File: src/rtl/mem_common.sv
// Shared front-end fetch / memory types, line geometry and fetch-buffer state encoding.
package mem_common;

  localparam int PADDR_W    = 32;
  localparam int LINE_BYTES = 64;
  localparam int LINE_OFF_W = $clog2(LINE_BYTES);
  localparam int LINE_W     = 8 * LINE_BYTES;
  localparam int FE_ID_W    = 4;

  typedef struct packed {
    logic               valid;
    logic [PADDR_W-1:0] addr;
    logic [FE_ID_W-1:0] id;
  } t_fe_fb_req;

  typedef struct packed {
    logic               valid;
    logic [FE_ID_W-1:0] id;
    logic [PADDR_W-1:0] pc;
    logic [31:0]        instr;
  } t_fb_fe_rsp;

  typedef struct packed {
    logic               valid;
    logic [PADDR_W-1:0] addr;
  } t_fb_mem_req;

  typedef struct packed {
    logic              valid;
    logic [LINE_W-1:0] data;
  } t_mem_fb_rsp;

  typedef enum logic [2:0] {
    FB_IDLE,
    FB_HIT_RSP,
    FB_MISS_REQ,
    FB_WAIT,
    FB_FILL_RSP,
    FB_DROP
  } t_fb_state;

endpackage

File: src/rtl/fe_fb_tag_array.sv
// Fully-associative line store for the fetch buffer: tags, valid bits, line data,
// one-hot lookup with word select, and a round-robin fill port.
module fe_fb_tag_array #(
  parameter int NUM_ENTRIES = 4,
  parameter int LINE_BYTES  = 64,
  parameter int PADDR_W     = 32,
  localparam int LINE_W     = 8 * LINE_BYTES,
  localparam int LOFF_W     = $clog2(LINE_BYTES),
  localparam int WIDX_W     = LOFF_W - 2,
  localparam int TAG_W      = PADDR_W - LOFF_W
) (
  input  logic              clk,
  input  logic              reset,
  input  logic [TAG_W-1:0]  lookup_tag,
  input  logic [WIDX_W-1:0] lookup_widx,
  output logic              lookup_hit,
  output logic [31:0]       lookup_word,
  input  logic              fill_en,
  input  logic [TAG_W-1:0]  fill_tag,
  input  logic [LINE_W-1:0] fill_data
);

  localparam int PTR_W = $clog2(NUM_ENTRIES);

  logic [NUM_ENTRIES-1:0] valid_q;
  logic [TAG_W-1:0]       tag_q  [NUM_ENTRIES];
  logic [LINE_W-1:0]      data_q [NUM_ENTRIES];
  logic [PTR_W-1:0]       repl_ptr;
  logic [NUM_ENTRIES-1:0] hit_way;

  always_ff @(posedge clk) begin
    if (reset) begin
      valid_q  <= '0;
      repl_ptr <= '0;
    end else if (fill_en) begin
      valid_q[repl_ptr] <= 1'b1;
      repl_ptr          <= repl_ptr + PTR_W'(1);
    end
  end

  // Payload needs no reset: an entry is only visible once its valid bit is set.
  always_ff @(posedge clk) begin
    if (fill_en) begin
      tag_q[repl_ptr]  <= fill_tag;
      data_q[repl_ptr] <= fill_data;
    end
  end

  // Tags are unique, so OR-ing the masked words yields the single hit word.
  always_comb begin
    hit_way     = '0;
    lookup_word = '0;
    for (int i = 0; i < NUM_ENTRIES; i++) begin
      hit_way[i] = valid_q[i] && (tag_q[i] == lookup_tag);
      if (hit_way[i])
        lookup_word = lookup_word | data_q[i][{lookup_widx, 5'b00000} +: 32];
    end
  end

  assign lookup_hit = |hit_way;

endmodule

File: src/rtl/fe_fb.sv
// Fetch buffer: answers single-outstanding fetch requests from a small line buffer,
// filling misses from memory. Optional hit/miss counters under FE_FB_HIT_CNT_EN.
//
// state        | meaning
// FB_IDLE      | ready for a request; lookup done in the accepting cycle
// FB_HIT_RSP   | hit response on the outputs; a new request may be accepted
// FB_MISS_REQ  | line-fill request on the outputs
// FB_WAIT      | waiting for fill data
// FB_FILL_RSP  | response with the filled word on the outputs
// FB_DROP      | flushed while waiting; fill the line, send nothing
module fe_fb #(
  parameter int NUM_ENTRIES = 4,
  parameter int LINE_BYTES  = 64,
  parameter int PADDR_W     = 32
) (
  input  logic                    clk,
  input  logic                    reset,
  input  logic                    fe_fb_req_valid,
  input  logic [PADDR_W-1:0]      fe_fb_req_addr,
  input  logic [3:0]              fe_fb_req_id,
  output logic                    fb_fe_rsp_valid,
  output logic [3:0]              fb_fe_rsp_id,
  output logic [PADDR_W-1:0]      fb_fe_rsp_pc,
  output logic [31:0]             fb_fe_rsp_instr,
  input  logic                    flush,
  output logic                    fb_mem_req_valid,
  output logic [PADDR_W-1:0]      fb_mem_req_addr,
  input  logic                    mem_fb_rsp_valid,
  input  logic [8*LINE_BYTES-1:0] mem_fb_rsp_data
`ifdef FE_FB_HIT_CNT_EN
  ,
  output logic [31:0]             hit_cnt,
  output logic [31:0]             miss_cnt
`endif
);

  import mem_common::*;

  localparam int LOFF_W = $clog2(LINE_BYTES);
  localparam int WIDX_W = LOFF_W - 2;
  localparam int TAG_W  = PADDR_W - LOFF_W;

  t_fb_state          state;
  logic [PADDR_W-1:0] req_addr_q;
  logic [3:0]         req_id_q;
  logic               rsp_valid_q;
  logic               mem_req_q;

  logic               accept;
  logic               lookup_hit;
  logic [31:0]        lookup_word;
  logic               fill_en;
  logic [31:0]        fill_word;

  assign accept  = fe_fb_req_valid && !flush &&
                   (state == FB_IDLE || state == FB_HIT_RSP);
  assign fill_en = mem_fb_rsp_valid && (state == FB_WAIT || state == FB_DROP);
  assign fill_word = mem_fb_rsp_data[{req_addr_q[LOFF_W-1:2], 5'b00000} +: 32];

  fe_fb_tag_array #(
    .NUM_ENTRIES (NUM_ENTRIES),
    .LINE_BYTES  (LINE_BYTES),
    .PADDR_W     (PADDR_W)
  ) u_tag_array (
    .clk         (clk),
    .reset       (reset),
    .lookup_tag  (fe_fb_req_addr[PADDR_W-1:LOFF_W]),
    .lookup_widx (fe_fb_req_addr[LOFF_W-1:2]),
    .lookup_hit  (lookup_hit),
    .lookup_word (lookup_word),
    .fill_en     (fill_en),
    .fill_tag    (req_addr_q[PADDR_W-1:LOFF_W]),
    .fill_data   (mem_fb_rsp_data)
  );

  always_ff @(posedge clk) begin
    if (reset) begin
      state           <= FB_IDLE;
      req_addr_q      <= '0;
      req_id_q        <= '0;
      rsp_valid_q     <= 1'b0;
      fb_fe_rsp_id    <= '0;
      fb_fe_rsp_pc    <= '0;
      fb_fe_rsp_instr <= '0;
      mem_req_q       <= 1'b0;
      fb_mem_req_addr <= '0;
    end else begin
      rsp_valid_q <= 1'b0;
      mem_req_q   <= 1'b0;
      case (state)
        FB_IDLE, FB_HIT_RSP: begin
          state <= FB_IDLE;
          if (accept) begin
            req_addr_q <= fe_fb_req_addr;
            req_id_q   <= fe_fb_req_id;
            if (lookup_hit) begin
              state           <= FB_HIT_RSP;
              rsp_valid_q     <= 1'b1;
              fb_fe_rsp_id    <= fe_fb_req_id;
              fb_fe_rsp_pc    <= fe_fb_req_addr;
              fb_fe_rsp_instr <= lookup_word;
            end else begin
              state           <= FB_MISS_REQ;
              mem_req_q       <= 1'b1;
              fb_mem_req_addr <= {fe_fb_req_addr[PADDR_W-1:LOFF_W], {LOFF_W{1'b0}}};
            end
          end
        end
        FB_MISS_REQ: state <= flush ? FB_IDLE : FB_WAIT;
        FB_WAIT: begin
          if (mem_fb_rsp_valid) begin
            if (flush) begin
              state <= FB_IDLE;
            end else begin
              state           <= FB_FILL_RSP;
              rsp_valid_q     <= 1'b1;
              fb_fe_rsp_id    <= req_id_q;
              fb_fe_rsp_pc    <= req_addr_q;
              fb_fe_rsp_instr <= fill_word;
            end
          end else if (flush) begin
            state <= FB_DROP;
          end
        end
        FB_FILL_RSP: state <= FB_IDLE;
        FB_DROP:     if (mem_fb_rsp_valid) state <= FB_IDLE;
        default:     state <= FB_IDLE;
      endcase
    end
  end

  // Flush lands on the cycle the pulse is presented, so it gates the registered valids.
  assign fb_fe_rsp_valid  = rsp_valid_q && !(flush && state == FB_FILL_RSP);
  assign fb_mem_req_valid = mem_req_q && !flush;

`ifdef FE_FB_HIT_CNT_EN
  always_ff @(posedge clk) begin
    if (reset) begin
      hit_cnt  <= '0;
      miss_cnt <= '0;
    end else if (accept) begin
      if (lookup_hit) begin
        if (hit_cnt != 32'hFFFF_FFFF) hit_cnt <= hit_cnt + 32'd1;
      end else begin
        if (miss_cnt != 32'hFFFF_FFFF) miss_cnt <= miss_cnt + 32'd1;
      end
    end
  end
`endif

  a_no_req_while_busy: assert property (@(posedge clk) disable iff (reset)
    fe_fb_req_valid |-> !(state == FB_MISS_REQ || state == FB_WAIT || state == FB_FILL_RSP));

endmodule

File: config.mk
export PLATFORM = ihp-sg13g2
export DESIGN_NAME = fe_fb
export DESIGN_NICKNAME = d
export VERILOG_FILES = /design/src/rtl/mem_common.sv /design/src/rtl/fe_fb_tag_array.sv /design/src/rtl/fe_fb.sv
export SDC_FILE = /design/constraint.sdc
export NUM_CORES = 2
export LEC_CHECK = 0
export ABC_CLOCK_PERIOD_IN_PS = 1940
export BUFFER_PORTS_ARGS = -buffer_cell sg13g2_buf_4
export CORE_MARGIN = 20
export CORE_UTILIZATION = 41
export DETAILED_ROUTE_END_ITERATION = 10
export RECOVER_POWER = 25
export SKIP_LAST_GASP = 1
export SYNTH_ARGS = -nofsm -noshare
export SYNTH_HDL_FRONTEND = slang
export SYNTH_SLANG_ARGS = --single-unit
File: constraint.sdc
create_clock -name clk -period 1.94 [get_ports clk]
set_input_delay 0.097 -clock clk [delete_from_list [all_inputs] [get_ports clk]]
set_output_delay 0.097 -clock clk [all_outputs]
set_load 0.01 [all_outputs]
## Yosys cells after proc, flatten, opt, wreduce, memory -nomap -nowiden

Memory sizes are Yosys's and may differ from the RTL's.
Index checks and enable logic that the tools add are counted.

| word-level totals | value |
|---|---|
| register bits after elaboration | 141 |
| memory bits (writable) | 2,152 |
| logic and storage cells | 104 |
| memories | 2 |

Memory list:

| memory | depth | bits a word | read ports | clocked after memory_dff | wr ports | RTL line | RTL |
|---|---|---|---|---|---|---|---|
| u_tag_array.data_q | 4 | 512 | 4 | 0 | 1 | fe_fb_tag_array.sv:27 | `logic [LINE_W-1:0] data_q [NUM_ENTRIES];` |
| u_tag_array.tag_q | 4 | 26 | 4 | 0 | 1 | fe_fb_tag_array.sv:26 | `logic [TAG_W-1:0] tag_q [NUM_ENTRIES];` |

| operators by class | value |
|---|---|
| add/subtract/negate cells | 1 |
| magnitude comparators | 2 |
| equality and inequality tests | 15 |
| shifts and indexed selects | 5 |
| multiplexer cells | 37 |
| bitwise gates (word level) | 7 |
| reduce and logical (&&, ||, !) cells | 24 |

Operator list:

| cell | number |
|---|---|
| $shiftx A512 B10 Y32 | 5 |
| $mux W32 | 12 |
| $pmux W32 S2 | 2 |
| $eq A26 B26 Y1 | 4 |
| $or A32 B32 Y32 | 3 |
| $mux W4 | 4 |
| $mux W3 | 4 |
| $pmux W3 S4 | 1 |
| $logic_and A1 B1 Y1 | 11 |
| $ne A2 B2 Y1 const B | 5 |
| $mux W1 | 8 |
| $pmux W4 S2 | 1 |
| $eq A3 B2 Y1 const B | 2 |
| $eq A3 B3 Y1 const B | 2 |
| $mux W2 | 3 |
| $reduce_and A5 Y1 | 1 |
| $or A4 B4 Y4 | 1 |
| $reduce_and A2 Y1 | 2 |
| $reduce_or A4 Y1 | 1 |
| $eq A3 B1 Y1 const B | 1 |
| $logic_not A3 Y1 | 1 |
| $lt A2 B3 Y1 const B | 1 |
| $ne A3 B3 Y1 const B | 1 |
| $not A1 Y1 | 3 |
| 10 further kinds | 12 |

## Logic depth before layout (Yosys ltp)

An unclocked memory read counts as a cell.

| logic depth | value |
|---|---|
| word-level depth | 13 |
| mapped depth | 14 |
| depth with buffers taken out | 8 |

## Cells and area by module

Synthesis repeated with hierarchy kept, for this count alone.

| unflattened totals | value |
|---|---|
| cells, all modules | 7,612 |
| area, all modules | 204,756.2 um2 |

Modules (own cells, without submodules):

| module | instances | cells an instance | area an instance (um2) | seq. area each (um2) |
|---|---|---|---|---|
| fe_fb_tag_array | 1 | 6,542 | 185,944.3 | 105,717.8 |
| fe_fb | 1 | 1,070 | 18,811.9 | 6,613.5 |

## Worst setup path after synthesis

OpenSTA, ideal clock, no wires.

| timing | value |
|---|---|
| path type | input to register |
| from | input fe_fb_req_addr[15] |
| to | register fb_fe_rsp_instr[26] |
| arrival | 1.481 ns |
| path slack | 0.333 ns |
| cell stages on the path | 13 |
| path buffers | 5 |
| cell sequence | buf_4 xor2_1 nor4_1 nand4_1 nor4_2 buf_8 or4_1 buf_8 a22oi_1 buf_4 buf_8 nor4_2 nor3_2 |

| on the way | value |
|---|---|
| word-level cells in the longest chain between the ends | 12 |

RTL lines:

| element | RTL line | RTL |
|---|---|---|
| start, declared | fe_fb.sv:19 | `input logic [PADDR_W-1:0] fe_fb_req_addr,` |
| $eq A26 B26 Y1 | fe_fb_tag_array.sv:54 | `hit_way[i] = valid_q[i] && (tag_q[i] == lookup_tag);` |
| $logic_and A1 B1 Y1 | fe_fb_tag_array.sv:54 |  |
| $mux W32 | fe_fb_tag_array.sv:55 | `if (hit_way[i])` |
| $or A32 B32 Y32 | fe_fb_tag_array.sv:56 | `lookup_word = lookup_word \| data_q[i][{lookup_widx, 5'b00000} +: 32];` |
| $mux W32 | fe_fb_tag_array.sv:55 |  |
| $or A32 B32 Y32 | fe_fb_tag_array.sv:56 |  |
| $mux W32 | fe_fb_tag_array.sv:55 |  |
| $or A32 B32 Y32 | fe_fb_tag_array.sv:56 |  |
| $mux W32 | fe_fb_tag_array.sv:55 |  |
| $mux W32 | fe_fb.sv:96 | `if (lookup_hit) begin` |
| $mux W32 | fe_fb.sv:93 | `if (accept) begin` |
| $pmux W32 S2 | fe_fb.sv:90 | `case (state)` |
| end signal, assigned | fe_fb.sv:101 | `fb_fe_rsp_instr <= lookup_word;` |
| end signal, assigned | fe_fb.sv:119 | `fb_fe_rsp_instr <= fill_word;` |
| end, declared | fe_fb.sv:24 | `output logic [31:0] fb_fe_rsp_instr,` |

Parallel ways exist; a longest one is shown, timed or not. The select of a mux whose other input is x is not followed.
A chain may end at the register's enable or synchronous reset.

==> reports/results.txt <==
Outcome = finished with violations
Failing checks = fanout limit, setup timing
DR iter-0 viols = 3799
Post-Syn Area = 201000 µm²
Drt via density = 6.28
CTS clk-pin slew, worst paths = 30 ps
Final Hold Viols = 0
Setup Skew = 24.3 ps
I/O Buffers = 648
Pre-CTS setup slack = -642 ps
Peak supply drop = 11.8 mV
Nets = 11900
CP startpoint kind = register
WL Metal4 = 10800 µm
P&R area growth vs syn = 27.5%
Row cnt = 184
Grt total ovfl = 0
Max Root-Sink Buffers = 4
Min-delay worst type = input pin to register
Crit path max fanout = 8
Most frequent cells in the layout = mux2_1 (2307), tiehi (2293), dfrbpq_1 (2292)
Max-fanout violation count = 1
Synthesized flop and latch total = 2293
Syn_area_per_cell = 27.0 µm²
Register area = 112000 µm²
Critical path's largest stage delay = 300 ps
Dpl hpwl = 422000 µm
Kind of cell adding the most delay to the critical path = simple AND/OR/NAND/NOR gates
Buf/Inv on CP = 6
DP Area = 229000 µm²
GPL Wtd Cong = 0.538
DIE AREA = 548000 µm²
Crit path DAT = 2510 ps
Core region area = 487000 µm²
Max Cap Viol = 0
Wl on Metal2 = 278000 µm
GRT Util Overall = 0.119
TAP cells = 0
Slew headroom = 0.766
Worst slew pin tran = 586 ps
Routed wire per std cell = 46.2 µm
Multi-input logic area = 78300 µm²
Unique masters post-synth = 33
Die Y = 741 µm
F_max = 0.458 GHz
Critical path's slowest cell = a221oi_1
CTS root buf = buf_16
Post-route design area = 257000 µm²
Initial DRT Pass Iterations = 5
Critical Path RT = 2270 ps
Top Ports = 655
Clock sinks = 2293
Vias in the first global route = 77500
LEAKAGE = 16.5 µW
Metal3 Wirelength = 234000 µm
Final min period = 2180 ps
Largest net degree at the start of global routing = 17
Die width = 741 µm
Largest area contributor in the netlist = dfrbpq_1
Antenna Nets Post-Route = 0
Starting Density = 0.413
Crit path capture type = register
Crit path cell chain = xor2_1 -> nor4_2 -> buf_2 -> nand4_1 -> buf_4 -> nor4_2 -> buf_8 -> buf_16 -> buf_16 -> buf_16 -> a22oi_1 -> a221oi_1 -> nor4_2 -> nor3_1
Largest cells by area after synthesis = dfrbpq_1 (56%), mux2_1 (21%), mux4_1 (13%)
Register area share after synthesis = 0.558
Hold Slack = 223 ps
Finish-stage setup viols = 634
Final WS setup = -243 ps
Clk Latency, worst-skew pair = 470 ps
Max H-tree Level = 6
Unrepaired setup endpoints after global routing = true
Synth top area share = 0.558
Total number of vias = 71400
Path type of the worst setup path = register to register
Slew Limit Fails = 0
Final period util = 1.13
Initial antenna violation count = 85
Tot Pwr = 118000 µW
Commonest non-fill, non-tap cell in the layout = mux2_1
Num CTS Buffers = 368
WL final = 525000 µm
DRC viols = 0
YS warnings = 1
Fillers = 24500
Post-Syn Instances = 7454
First-pass GRT wire length = 723000 µm
Fraction of layout cells with a size suffix above 1 = 0.135
PwrDens = 459 nW/µm²
Fin util = 0.527
CTS tree = built
[cell families after synthesis]
| kind of cell | Yosys count | share of synthesized area |
|---|---|---|
| AOI/OAI and AO/OA | 360 | 0.0194 |
| xor gates and xnor gates | 106 | 0.00765 |
| buffers and inverters | 1157 | 0.0537 |
| DFF | 2293 | 0.558 |
| muxes | 2987 | 0.337 |
| other | 2 | 0.0000721 |
| and+or+nand+nor | 549 | 0.0241 |
[metal layers]
layer,up-vias,share of wire,track usage
Metal1,35200,-,-
Metal2,34600,0.53,0.287
Metal3,1365,0.45,0.195
Metal4,139,0.021,0.00235
Metal5,-,0.0023,0.000110
[state kept, by name, summed over array words and instances (netlist names)]
name	flops
fb_fe_rsp_id	4
fb_fe_rsp_instr	32
fb_fe_rsp_pc	32
fb_mem_req_addr	26
mem_req_q	1
req_addr_q	32
req_id_q	4
rsp_valid_q	1
state	3
u_tag_array.data_q	2048
u_tag_array.repl_ptr	2
u_tag_array.tag_q	104
u_tag_array.valid_q	4
[area by class of cell]
type                       instances  share of cell area
sequential                      2293               0.438
timing repair buffer            2335               0.120
clock inverter                     2           0.0000495
tie                             2299              0.0650
clock buffer                     401              0.0709
inverter                          20            0.000424
multi-input combinational       4002               0.305
antenna                            5            0.000106
[final timing paths]
kind,start,cells past startpoint,slack [ps],to
min reg2reg,fb_mem_req_addr[31],2,300,fb_mem_req_addr[31]
max,u_tag_array.tag_q[3][16],14,-240,fb_fe_rsp_instr[22]
min,fe_fb_req_addr[16],4,220,fb_mem_req_addr[16]
max reg2reg,u_tag_array.tag_q[3][16],14,-240,fb_fe_rsp_instr[22]
[metrics by stage]
stage,instances,setup TNS (ps)
finish,11400,-40430
floorplan,9751,0
global placement,10400,-27190
CTS,11300,-16270
global route,11400,-256400
detailed placement,10400,-32050
[power by group]
| group | total [µW] | switching [µW] | internal (µW) |
|---|---|---|---|
| Combinational | 6870 | 3270 | 3600 |
| Sequential | 65400 | 295 | 65100 |
| Clock | 45400 | 15300 | 30100 |
| Total | 118000 | 18900 | 98700 |
[synthesized netlist by cell type]
master    instances
buf_1           667
mux2_1         2307
nor2b_1          34
xor2_1           46
nand3b_1          5
a221oi_1         87
nor4_1           15
buf_16            8
buf_2           279
or3_1             4
xnor2_1          60
or4_1             3
tiehi             1
nor3_2           13
nand2_2           1
nand4_1          15
nor3_1           68
nand3_1          25
mux4_1          680
inv_1            20
tielo             1
o21ai_1          49
a22oi_1          95
nand2_1         200
nand2b_1         19
buf_8            34
and2_1           51
or2_1             1
buf_4           149
nor4_2           14
nor2_1           81
a21oi_1         129
dfrbpq_1       2293
[worst min-delay path, cell delays in order]
cell	delay (ps)
dlygate4sd3_1	370
buf_4	100
nand2_1	40
a21oi_1	50
[timing repair]
| action | CTS | global route |
|---|---|---|
| hold endpoints to repair | 2155 | 12 |
| gates resized for setup | 63 | 63 |
| setup buffers | 10 | 15 |
| endpoints found under the setup margin | 114 | 377 |
| hold buffers | 557 | 10 |
| pin swaps | 64 | 33 |
(Power assumes the default switching activity.)
